[src/rtl/score_saver_pkg.sv]
// Shared types and constants for the score saver: FSM state encoding and the
// BCD limits used by the score adder and the high-score compare.
package score_pkg;

  typedef enum logic [1:0] {
    S_PLAY  = 2'd0,
    S_CMP   = 2'd1,
    S_WRITE = 2'd2,
    S_SAVED = 2'd3
  } state_t;

  localparam logic [3:0] BCD_MAX_DIGIT = 4'd9;
  localparam logic [7:0] SCORE_MAX     = 8'h99;

endpackage

[src/rtl/score_saver_if.sv]
// Game-side signals of the score saver: inputs from the timer and the basket
// sensor, BCD score/high-score digits and status flags toward display and timer.
interface score_saver_if;

  logic       go;
  logic       timer_done;
  logic       basket;
  logic [3:0] score_one;
  logic [3:0] score_ten;
  logic [3:0] high_one;
  logic [3:0] high_ten;
  logic       new_record;
  logic       done_save;

  modport master (
    output go, timer_done, basket,
    input  score_one, score_ten, high_one, high_ten, new_record, done_save
  );

  modport slave (
    input  go, timer_done, basket,
    output score_one, score_ten, high_one, high_ten, new_record, done_save
  );

endinterface

[src/rtl/score_saver_bcd_add_sat.sv]
// Two-digit BCD value plus a single-digit constant, clamped at 99.
// Purely combinational; the score register lives in the top module.
module bcd_add_sat
  import score_pkg::*;
#(
  parameter int unsigned ADD = 2
) (
  input  logic [3:0] in_ten,
  input  logic [3:0] in_one,
  output logic [3:0] out_ten,
  output logic [3:0] out_one
);

  logic [4:0] one_sum;
  logic [4:0] ten_sum;

  // Add to the ones digit, carry into tens on overflow past 9, clamp above 99
  always_comb begin
    one_sum = {1'b0, in_one} + 5'(ADD);
    ten_sum = {1'b0, in_ten};
    if (one_sum > {1'b0, BCD_MAX_DIGIT}) begin
      one_sum = one_sum - 5'd10;
      ten_sum = ten_sum + 5'd1;
    end
    if (ten_sum > {1'b0, BCD_MAX_DIGIT}) begin
      out_ten = SCORE_MAX[7:4];
      out_one = SCORE_MAX[3:0];
    end else begin
      out_ten = ten_sum[3:0];
      out_one = one_sum[3:0];
    end
  end

endmodule

[src/rtl/score_saver.sv]
// Score saver: counts BCD score during play, and on the rising edge of the
// timer's done level compares against the session high score, stores a new
// record if beaten and reports done_save until the next go.
module score_saver
  import score_pkg::*;
#(
  parameter int unsigned BASKET_PTS = 2
) (
  input  logic         clk,
  input  logic         reset,
  score_saver_if.slave bus
);

  state_t     state_q, state_d;
  logic [7:0] score_q, score_d;
  logic [7:0] high_q, high_d;
  logic       new_record_q, new_record_d;
  logic       done_q, done_d;
  logic       done_rise;
  logic [3:0] sum_ten;
  logic [3:0] sum_one;

  bcd_add_sat #(
    .ADD (BASKET_PTS)
  ) u_add (
    .in_ten  (score_q[7:4]),
    .in_one  (score_q[3:0]),
    .out_ten (sum_ten),
    .out_one (sum_one)
  );

  assign done_rise = bus.timer_done & ~done_q;

  // Next-state logic: scoring in play, compare/store on game end, hold until go
  always_comb begin
    state_d      = state_q;
    score_d      = score_q;
    high_d       = high_q;
    new_record_d = new_record_q;
    done_d       = bus.timer_done;
    unique case (state_q)
      S_PLAY: begin
        if (bus.basket) begin
          score_d = {sum_ten, sum_one};
        end
        if (done_rise) begin
          state_d = S_CMP;
        end
      end
      S_CMP: begin
        if (score_q > high_q) begin
          new_record_d = 1'b1;
          state_d      = S_WRITE;
        end else begin
          new_record_d = 1'b0;
          state_d      = S_SAVED;
        end
      end
      S_WRITE: begin
        high_d  = score_q;
        state_d = S_SAVED;
      end
      S_SAVED: begin
        if (bus.go) begin
          score_d      = 8'h00;
          new_record_d = 1'b0;
          state_d      = S_PLAY;
        end
      end
      default: state_d = S_PLAY;
    endcase
  end

  // State and data registers; reset also wipes the session high score
  always_ff @(posedge clk or posedge reset) begin
    if (reset) begin
      state_q      <= S_PLAY;
      score_q      <= 8'h00;
      high_q       <= 8'h00;
      new_record_q <= 1'b0;
      done_q       <= 1'b0;
    end else begin
      state_q      <= state_d;
      score_q      <= score_d;
      high_q       <= high_d;
      new_record_q <= new_record_d;
      done_q       <= done_d;
    end
  end

  assign bus.score_ten  = score_q[7:4];
  assign bus.score_one  = score_q[3:0];
  assign bus.high_ten   = high_q[7:4];
  assign bus.high_one   = high_q[3:0];
  assign bus.new_record = new_record_q;
  assign bus.done_save  = (state_q == S_SAVED);

endmodule

[src/flat_wrapper.sv]
// flat-port wrapper written by rule: the top's interface ports become plain ports
module score_saver_flat import score_pkg::*;
#(
  parameter int unsigned BASKET_PTS = 2
)
  (clk, reset, bus_go, bus_timer_done, bus_basket, bus_score_one, bus_score_ten, bus_high_one, bus_high_ten, bus_new_record, bus_done_save);
  score_saver_if bus_i ();
  input  logic clk;
  input  logic reset;
  input wire logic [$bits(bus_i.go)-1:0] bus_go;
  input wire logic [$bits(bus_i.timer_done)-1:0] bus_timer_done;
  input wire logic [$bits(bus_i.basket)-1:0] bus_basket;
  output wire logic [$bits(bus_i.score_one)-1:0] bus_score_one;
  output wire logic [$bits(bus_i.score_ten)-1:0] bus_score_ten;
  output wire logic [$bits(bus_i.high_one)-1:0] bus_high_one;
  output wire logic [$bits(bus_i.high_ten)-1:0] bus_high_ten;
  output wire logic [$bits(bus_i.new_record)-1:0] bus_new_record;
  output wire logic [$bits(bus_i.done_save)-1:0] bus_done_save;
  assign bus_i.go = bus_go;
  assign bus_i.timer_done = bus_timer_done;
  assign bus_i.basket = bus_basket;
  assign bus_score_one = bus_i.score_one;
  assign bus_score_ten = bus_i.score_ten;
  assign bus_high_one = bus_i.high_one;
  assign bus_high_ten = bus_i.high_ten;
  assign bus_new_record = bus_i.new_record;
  assign bus_done_save = bus_i.done_save;
  score_saver #(.BASKET_PTS(BASKET_PTS)) u_core (.clk(clk), .reset(reset), .bus(bus_i));
endmodule
[config.mk]
export PLATFORM = ihp-sg13g2
export DESIGN_NAME = score_saver_flat
export DESIGN_NICKNAME = d
export VERILOG_FILES = /design/src/rtl/score_saver_pkg.sv /design/src/rtl/score_saver_if.sv /design/src/rtl/score_saver_bcd_add_sat.sv /design/src/rtl/score_saver.sv /design/src/flat_wrapper.sv
export SDC_FILE = /design/constraint.sdc
export NUM_CORES = 1
export LEC_CHECK = 0
export ABC_AREA = 0
export BUFFER_PORTS_ARGS = -buffer_cell sg13g2_buf_2
export CAP_MARGIN = 20
export CORE_AREA = 30 30 93 96
export CTS_BUF_LIST = sg13g2_buf_4 sg13g2_buf_8
export CTS_CLUSTER_DIAMETER = 80
export DETAILED_ROUTE_END_ITERATION = 8
export DIE_AREA = 0 0 123 126
export PLACE_DENSITY = 0.79
export SLEW_MARGIN = 20
export SYNTH_ARGS = -nofsm -noshare
export SYNTH_HDL_FRONTEND = slang
export SYNTH_HIERARCHICAL = 1
export SYNTH_SLANG_ARGS = --single-unit
export TNS_END_PERCENT = 1
[constraint.sdc]
create_clock -name clk -period 1.55 [get_ports clk]
set_input_delay 0.155 -clock clk [delete_from_list [all_inputs] [get_ports clk]]
set_output_delay 0.155 -clock clk [all_outputs]
set_load 0.03 [all_outputs]
==> impl_results.md, run 1 <==
- Status: completed
- Clock network latency to the later pin of the worst-skew pair: ~180 ps
- CTS Hold Bufs: 0
- Register area share after synthesis: 0.462
- Drt first pass iters: 4
- Die Ht: between 100 and 150 µm
- Final Total Pwr: 2.26 mW
- Critical Path End Type: register
- CTS root buf: buf_4
- Layout overhead on the synthesized area: 15.6%
- Num Clock Sinks: 20
- Ant diodes: 0
- Crit-path slowest cell: dfrbpq_1
- F_max: between 0.9 and 1 GHz
- Via count: ~1100
- IO buf count: 22
- Commonest cells after routing, fill and taps aside: buf_2 (22), dfrbpq_1 (20), nand2_1 (15), o21ai_1 (14), a21oi_1 (11)
- GRT Total Usage: 0.0378
- Post-CTS setup buffer count: 0
- CORE AREA: around 4000 µm²
- Tap cells: 0
- Worst-path fanout max: 8
- Core Rows: 17
- Num ports: 23
- Post-Syn Area per Cell: between 15 and 20 µm²
- Share of layout cells above drive strength 1: 0.200
- Via-to-Cell Ratio: a little over 6
- Post-CTS sizing: 0
- WL final: 4.15 mm
- Worst r2r src: u_core/score_q[7]$_DFFE_PP0P_
- Metal3 WL: approximately 1.6 mm
- Worst EP required: approximately 1600 ps
- HP Class: in2reg
- Vias in the first global route: 1028
- Final antenna-violating net count: 0
- Critical path's top delay family: compound AO/OA/AOI/OAI gates
- Iteration-0 DRC count of the detailed router: between 60 and 70
- Post-Syn Instances: between 100 and 150
- Pins over their fanout limit: 0
- Hpwl dp: approximately 3.4 mm
- Slew Viols, Final: 0
- Worst Clk Skew: roughly 2.9 ps
- Final worst-path cycle share: 0.680
- Max-cap violations: 0
- Pwr Density: 922 nW/µm²
- Final hold vios: 0
- R2R Setup Slk: around 500 ps
- Post-route DRC: 0
- Fin Setup TNS: 0 ps
- H-tree Lvls: 2
- Critical path type: reg2reg
- CTS Buf Count: 5
- Crit path largest cell delay: approximately 200 ps
- Slew at the pin closest to its max-slew limit: 303 ps
- Global-route wire length before repair: approximately 6.6 mm
- Metal2 WL: 2.28 mm
- RePlAce Congestion: about 0.51
- CTS clk-pin slew, worst paths: around 40 ps
- Min-delay src: bus_timer_done
- Worst hold margin: between 60 and 70 ps
- Fin crit period: 1050 ps
- Post-Syn Area: 2120 µm²
- Largest net degree at the start of global routing: 9
- Syn_nets: 140
- Die extent in x: approximately 120 µm
- Unique masters post-synth: 28
- Die area: between 15000 and 20000 µm²
- Max-Slew Margin vs Limit: 0.879
- Wire length on Metal4: approximately 220 µm
- Crit path launch: u_core/score_q[7]$_DFFE_PP0P_
- Final setup violation count: 0
- Avg WL per Cell: around 24 µm
- Maximum VDD drop: approximately 0.0077 V
- WP data arrival: roughly 1100 ps
- Crit-path cells: buf_1 > nand2b_1 > o21ai_1 > a221oi_1 > nor4_2 > a21o_1
- Most common cell after layout, fill and taps aside: buf_2
- Initial Util: 0.529
- CTS tree: built
- Number of synthesis warnings: 5
- WP buf/inv: 1
- CP Launch Type: register
- Initial antenna violation count: 0
- RSZ-0062 raised after global routing: no
- Synthesis-stage register bit count: 20
- Grt ovf: 0
- Fin util: 0.611
- Final nets: 177
- Leakage: between 100 and 150 nW
- Maximum clock insertion buffer count: 2
-- kinds of logic (layout without fill, tap and decap cells) --
kind of cell / after synthesis / in the layout / synth area share
flip-flops: 20 / 20 / 0.462
buffers and inverters: 9 / 44 / 0.0248
XOR/XNOR: 9 / 9 / 0.0616
multiplexers: 5 / 5 / 0.0428
AO/OA/AOI/OAI: 33 / 33 / 0.157
AND/OR/NAND/NOR: 59 / 59 / 0.252
-- layout make-up --
type,instances,area (µm²)
fill,230,1560
timing repair buffer,32,272
multi-input combinational,106,1090
clock buffer,5,72.6
sequential,20,980
inverter,7,38.1
-- registers in the layout, summed over array words and instances (netlist names) --
register               cells
u_core/high_q              8
u_core/score_q             8
u_core/bus.new_record      1
u_core/state_q             2
u_core/done_q              1
-- metrics by stage --
stage,area (µm²),instances,setup WS (ps)
after global routing,2450,170,421
after CTS,2450,170,496
after detailed placement,2380,165,516
after global placement,2380,165,552
final,2450,170,497
after floorplan,2120,135,498
-- synthesized netlist by cell type --
cell type   n  area share
dfrbpq_1   20        0.46
nand2_1    15       0.051
o21ai_1    14       0.060
a21oi_1    11       0.047
or2_1      10       0.043
nand2b_1    9       0.038
inv_1       7       0.018
xnor2_1     7       0.048
nor2b_1     6       0.026
mux2_1      5       0.043
nor2_1      4       0.014
a21o_1      3       0.018
a221oi_1    3       0.021
nand3_1     3       0.013
and2_1      2      0.0086
buf_1       2      0.0068
nand4_1     2       0.010
xor2_1      2       0.014
a21oi_2     1      0.0068
a22oi_1     1      0.0051
nand2_2     1      0.0051
nand2b_2    1      0.0068
nor2_2      1      0.0051
nor2b_2     1      0.0060
nor3_1      1      0.0043
nor4_1      1      0.0051
nor4_2      1       0.010
or2_2       1      0.0051
-- where the power goes --
group | internal (mW) | total (mW) | switching (mW)
clock network | 0.118 | 0.220 | 0.101
logic | 0.422 | 0.967 | 0.545
registers | 0.936 | 1.07 | 0.137
-- final timing paths --
check / end / depth (start not counted)
max in group asynchronous: u_core/score_q[6]$_DFFE_PP0P_ / 3
worst min register to register: u_core/bus.new_record$_DFFE_PP0P_ / 1
worst max register to register: u_core/bus.new_record$_DFFE_PP0P_ / 6
min in group asynchronous: u_core/state_q[1]$_DFFE_PP0P_ / 2
worst max-delay path: u_core/bus.new_record$_DFFE_PP0P_ / 6
worst min-delay path: u_core/done_q$_DFF_PP0_ / 1
-- per-layer routing --
layer,vias up,share of wire,GRT usage
Metal4,0,0.054,0
Metal1,545,-,-
Metal2,462,0.55,0.105
Metal3,46,0.40,0.0527
Metal5,-,0,0
Power figures use the tool's default switching activity.
==> run 2, diff against run 1 <==
clock period = 1 ns   (was 1.55 ns; I/O delays follow)
==> run 2 against run 1 <==
Largest power group unchanged. Non-clock buffer count grew 6. Highest routed layer unchanged. Clock skew grew 2.4 ps. Worst setup slack lost 460 ps. Die area is the same. Critical endpoint unchanged. Sequential power grew 55%. Combinational power grew 72%. Register-to-register slack lost 460 ps. Flip-flop and latch count is the same. Via count grew 3.5%. Wire length grew 2.5%. Count of clock-buffer cells in the layout is the same.
==> impl_results.md, run 2 (synthesized netlist as in run 1, its figures left out) <==
- Pins over their fanout limit: 0 (unchanged)
- Worst-path fanout max: 5 (-3)
- Finished Cell Area: 2570 µm² (+4.7%)
- CP Launch Type: register
- Vias in the first global route: 1085 (+5.5%)
- Worst r2r src: u_core/high_q[2]$_DFFE_PP0P_
- Commonest cells after routing, fill and taps aside: buf_2 (26), nand2_1 (15), o21ai_1 (14), dfrbpq_1 (12), a21oi_1 (11)
- Reg2Reg Depth: 5 (-1)
- Share of layout cells above drive strength 1: 0.281 (+0.0809)
- HP Class: in2reg
- Critical path type: reg2reg
- CORE AREA: 4010 µm² (unchanged)
- GRT Total Usage: 0.0381 (+0.000387)
- Hpwl dp: 3.44 mm (+0.94%)
- Ant diodes: 0 (unchanged)
- Worst hold margin: 6.41 ps (-57.2 ps)
- WP data arrival: 1040 ps (-80 ps)
- Pwr Density: 1430 nW/µm² (+55%)
- Num Clock Sinks: 20 (unchanged)
- F_max: 1.04 GHz (+9.3%)
- Layout overhead on the synthesized area: 21.0%
- Most common cell after layout, fill and taps aside: buf_2
- CTS tree: built
- Maximum clock insertion buffer count: 2 (unchanged)
- Sw frac: 0.351 (+0.00384)
- Fin Setup TNS: 0 ps (unchanged)
- Initial antenna violation count: 0 (unchanged)
- CTS root buf: buf_4
- Fin crit period: 964 ps (-89.9 ps)
- Final nets: 183 (+3.4%)
- Final worst-path cycle share: 0.964 (+0.284)
- Leakage: 104 nW (-2.2%)
- Combinational share of power: 0.451 (+0.023)
- Critical Path End Type: register
- Post-CTS setup buffer count: 0 (unchanged)
- Slew at the pin closest to its max-slew limit: 260 ps (-43.3 ps)
- Sequential Power Share: 0.452 (-0.023)
- RSZ-0062 raised after global routing: yes
- DP Area: 2450 µm² (+2.8%)
- RePlAce Congestion: 0.506 (-0.84%)
- Clock network latency to the later pin of the worst-skew pair: 190 ps (about the same)
- Largest net degree at the start of global routing: 9 (unchanged)
- Final Total Pwr: 3.67 mW (+63%)
- Post-route DRC: 0 (unchanged)
- Core Rows: 17 (unchanged)
- Internal: 2.39 mW (+62%)
- Die extent in x: 123 µm (unchanged)
- Final setup violation count: 0 (unchanged)
- Placed insts: 172 (+4.2%)
- H-tree Lvls: 2 (unchanged)
- Initial Util: 0.529 (unchanged)
- Worst EP required: 1070 ps (-550 ps)
- Via-to-Cell Ratio: 6.12 (-1.1%)
- Non-Filler Instances: 178 (+4.7%)
- Status: completed
- Global-route wire length before repair: 6.70 mm (+1.3%)
- Max-Slew Margin vs Limit: 0.896 (+0.0173)
- Grt ovf: 0 (unchanged)
- Die area: 15500 µm² (unchanged)
- Maximum VDD drop: 0.00671 V (-13%)
- CTS Buf Count: 5 (unchanged)
- Slew Viols, Final: 0 (unchanged)
- Clock share of power: 0.097 (about the same)
- Avg WL per Cell: 23.9 µm (-2.1%)
- Crit path launch: u_core/high_q[2]$_DFFE_PP0P_
- Drt first pass iters: 4 (unchanged)
- Crit Reg-Reg Endpoint: u_core/bus.new_record$_DFFE_PP0P_
- Worst Clk Skew: 5.30 ps (+2.39 ps)
- CTS Hold Bufs: 0 (unchanged)
- CTS clk-pin slew, worst paths: 40 ps (about the same)
- Num ports: 23 (unchanged)
- Final antenna-violating net count: 0 (unchanged)
- Via count: 1090 (+3.5%)
- R2R Setup Slk: 40 ps (-460 ps)
- IO buf count: 22 (unchanged)
- Regs by FF count: u_core/high_q x8, u_core/score_q x8, u_core/state_q x2
- WL final: 4.26 mm (+2.5%)
- Final hold vios: 0 (unchanged)
- Max-cap violations: 0 (unchanged)
- Iteration-0 DRC count of the detailed router: 97 (+52%)
- Tap cells: 0 (unchanged)
- Net Sw Power: 1.29 mW (+64%)
- CP Capture Point: u_core/bus.new_record$_DFFE_PP0P_
- Die Ht: 126 µm (unchanged)
[run 2: metrics by stage]
| step | setup slack (ps) | utilization |
|---|---|---|
| after floorplan | 1.26 | - |
| after global routing | -18.9 | 0.640 |
| after global placement | 58.6 | 0.610 |
| after detailed placement | 19.2 | 0.610 |
| final | 36.5 | 0.640 |
| after CTS | 8.35 | 0.631 |
[run 2: timing repair]
item / 4_1_cts / 5_1_grt
gates resized for setup: 0 / 9
hold endpoints to repair: 0 / 1
setup endpoints to repair: 0 / 9
[run 2: power groups by stage]
stage          logic, mW  clock network, mW  registers, mW
2_1_floorplan      0.863                  0           1.88
3_3_place_gp        1.55                  0           1.64
3_5_place_dp        1.61                  0           1.66
4_1_cts             1.62              0.368           1.64
5_1_grt             1.81              0.400           1.68
6_report            1.66              0.357           1.66
[run 2: layer usage]
layer,track usage,routed length [µm]
Metal5,0,0
Metal2,0.0995,2240
Metal4,0.00149,208
Metal3,0.0572,1810
[run 2: cell type report]
class / count / area, µm²
flip-flops and latches: 20 / 994
fillers: 210 / 1440
inverters: 7 / 38.1
multi-input cells: 106 / 1100
clock inverters: 2 / 10.9
clock buffers: 5 / 72.6
repair buffers: 38 / 347
[run 2: worst min path at each step]
stage / start / endpoint / slack (ps) / depth (start not counted)
after CTS: bus_timer_done / u_core/done_q$_DFF_PP0_ / 0.3 / 1
after floorplan: bus_timer_done / u_core/done_q$_DFF_PP0_ / 130 / 0
after detailed placement: bus_timer_done / u_core/done_q$_DFF_PP0_ / 200 / 1
after global routing: bus_timer_done / u_core/done_q$_DFF_PP0_ / -6 / 1
final: bus_timer_done / u_core/done_q$_DFF_PP0_ / 6 / 1
after global placement: bus_timer_done / u_core/done_q$_DFF_PP0_ / 200 / 1
[run 2: critical path: stages, from the launching register on]
cell	delay (ps)
dfrbpq_2	200
nand2b_2	130
a221oi_1	140
a221oi_1	120
nor4_2	160
a21o_1	100
==> run 3, diff against run 2 <==
clock period = 0.99 ns   (was 1 ns; I/O delays follow)
==> run 3 against run 2 <==
Hold slack better by 170 ps. Core utilization hardly changed. Register-to-register slack about the same. Critical path type unchanged. Largest cell class unchanged. Via count increased by 1.7%. Critical path depth is the same. Combinational power fell by 2%. Power grew 0.30%. Wire length shrank 0.87%. Non-clock buffer count grew 1. Die area did not move. Global-route usage down 0.18 points. Worst setup slack got worse by 4.8 ps.
==> impl_results.md, run 3 (synthesized netlist as in run 1, its figures left out) <==
- Leakage: 103 nW (-0.70%)
- Die area: 15500 µm² (unchanged)
- HP Class: in2reg
- Iteration-0 DRC count of the detailed router: 68 (-30%)
- Post-route DRC: 0 (unchanged)
- CP Launch Type: register
- CORE AREA: 4010 µm² (unchanged)
- Final worst slack: 31.7 ps (-4.84 ps)
- Register Area: 996 µm² (+0.18%)
- Final worst-path cycle share: 0.968 (+0.00452)
- Most common cell after layout, fill and taps aside: buf_2
- Max-cap violations: 0 (unchanged)
- Maximum clock insertion buffer count: 2 (unchanged)
- Vias in the first global route: 1032 (-4.9%)
- Drt first pass iters: 4 (unchanged)
- RePlAce Congestion: 0.503 (-0.49%)
- Crit path largest cell delay: 200 ps (about the same)
- Via-to-Cell Ratio: 6.16 (+0.52%)
- Layout overhead on the synthesized area: 21.1% (about the same)
- CTS tree: built
- Maximum VDD drop: 0.00975 V (+45%)
- Crit-path slowest cell: dfrbpq_2
- Worst Clk Skew: 5.63 ps (+0.332 ps)
- Fin crit period: 958 ps (-5.16 ps)
- Worst hold margin: 174 ps (+168 ps)
- Highest metal used: Metal4
- Most used cell, CP: a221oi_1
- IO buf count: 22 (unchanged)
- Hpwl dp: 3.40 mm (-1.2%)
- F_max: 1.04 GHz (+0.54%)
- Core Rows: 17 (unchanged)
- Largest net degree at the start of global routing: 9 (unchanged)
- CTS clk-pin slew, worst paths: 40 ps (about the same)
- Multi-input gate area: 1100 µm² (unchanged)
- Final antenna-violating net count: 0 (unchanged)
- Regs by FF count: u_core/high_q x8, u_core/score_q x8, u_core/state_q x2
- Die Ht: 126 µm (unchanged)
- Final nets: 184 (+0.55%)
- Slew at the pin closest to its max-slew limit: 270 ps (+10.7 ps)
- Crit-path cells: nand2b_2 > a221oi_1 > a221oi_1 > nor4_2 > a21o_1
- Initial Util: 0.529 (unchanged)
- Ant diodes: 0 (unchanged)
- Final setup violation count: 0 (unchanged)
- Worst-path fanout max: 5 (unchanged)
- Final hold vios: 0 (unchanged)
- Post-CTS setup buffer count: 0 (unchanged)
- Critical path type: reg2reg
- Commonest cells after routing, fill and taps aside: buf_2 (27), nand2_1 (15), o21ai_1 (14)
- Die extent in x: 123 µm (unchanged)
- Critical Path End Type: register
- Initial antenna violation count: 0 (unchanged)
- GRT Total Usage: 0.0363 (-0.00180)
- Status: completed
- Num ports: 23 (unchanged)
- Avg WL per Cell: 23.4 µm (-2.0%)
- Via count: 1108 (+1.7%)
- CTS root buf: buf_4
- Layout fillers: 216 (+2.9%)
- CTS Buf Count: 5 (unchanged)
- Metal2 WL: 2.23 mm (about the same)
- Pre-CTS setup slack: 23.4 ps (+4.22 ps)
- Pwr Density: 1430 nW/µm² (+0.23%)
- WP data arrival: 1030 ps (about the same)
- Slew Viols, Final: 0 (unchanged)
- Worst EP required: 1060 ps (about the same)
- Pins over their fanout limit: 0 (unchanged)
- Grt ovf: 0 (unchanged)
- Wire length on Metal4: 150 µm (-28%)
- Global-route wire length before repair: 6.50 mm (-2.9%)
- Num Clock Sinks: 20 (unchanged)
- Clock network latency to the later pin of the worst-skew pair: 190 ps (about the same)
- WL final: 4.22 mm (-0.87%)
- Share of layout cells above drive strength 1: 0.278 (-0.00312)
- Metal3 WL: 1.83 mm (+1.2%)
- RSZ-0062 raised after global routing: yes
- H-tree Lvls: 2 (unchanged)
- Max-Slew Margin vs Limit: 0.892 (-0.00428)
- Tap cells: 0 (unchanged)
-- run 3: report_power, final --
| group | internal [mW] | switching, mW | total [mW] |
|---|---|---|---|
| Clock | 0.195 | 0.187 | 0.382 |
| Sequential | 1.48 | 0.199 | 1.68 |
| Combinational | 0.713 | 0.906 | 1.62 |
-- run 3: area by class of cell --
cell class / instances / area share
inverter: 7 / 0.0148
timing repair buffer: 39 / 0.133
clock buffer: 5 / 0.0282
sequential: 20 / 0.388
multi-input combinational: 106 / 0.430
clock inverter: 3 / 0.00636
-- run 3: routing by layer --
layer | global-route usage | vias to the layer above
Metal1 | - | 562
Metal5 | 0 | -
Metal4 | 0 | 0
Metal2 | 0.0944 | 511
Metal3 | 0.0558 | 35
-- run 3: critical path, delay by kind of cell (launching register included) --
family,cells,cell delay (ps)
AND/OR/NAND/NOR,2,280
AO/OA/AOI/OAI,3,360
flip-flops,1,200
-- run 3: path summary, 6_finish.rpt --
check	from	end	slack (ps)	depth (start not counted)
max	u_core/high_q[2]$_DFFE_PP0P_	u_core/bus.new_record$_DFFE_PP0P_	30	5
min	bus_go	u_core/state_q[1]$_DFFE_PP0P_	170	3
max reg2reg	u_core/high_q[2]$_DFFE_PP0P_	u_core/bus.new_record$_DFFE_PP0P_	30	5
min reg2reg	u_core/bus.new_record$_DFFE_PP0P_	u_core/bus.new_record$_DFFE_PP0P_	320	1
max in group asynchronous	reset	u_core/score_q[1]$_DFFE_PP0P_	500	3
min in group asynchronous	reset	u_core/high_q[1]$_DFFE_PP0P_	290	2
-- run 3: repair_timing --
item / CTS / global route
cloned: 0 / 0
pin swaps: 1 / 4
hold endpoints to repair: 0 / 1
endpoints found under the setup margin: 1 / 10
hold buffers: 0 / 1
gates resized for setup: 0 / 7
-- run 3: through the flow --
stage / instances / TNS (ps) / utilization / cell area [µm²] / power (mW)
3_5_place_dp: 172 / 0 / 0.610 / 2450 / 3.27
2_1_floorplan: 135 / 0 / - / 2130 / 2.77
3_3_place_gp: 172 / 0 / 0.610 / 2450 / 3.22
4_1_cts: 180 / 0 / 0.632 / 2530 / 3.66
6_report: 180 / 0 / 0.641 / 2570 / 3.68
5_1_grt: 180 / -17.7 / 0.641 / 2570 / 3.89
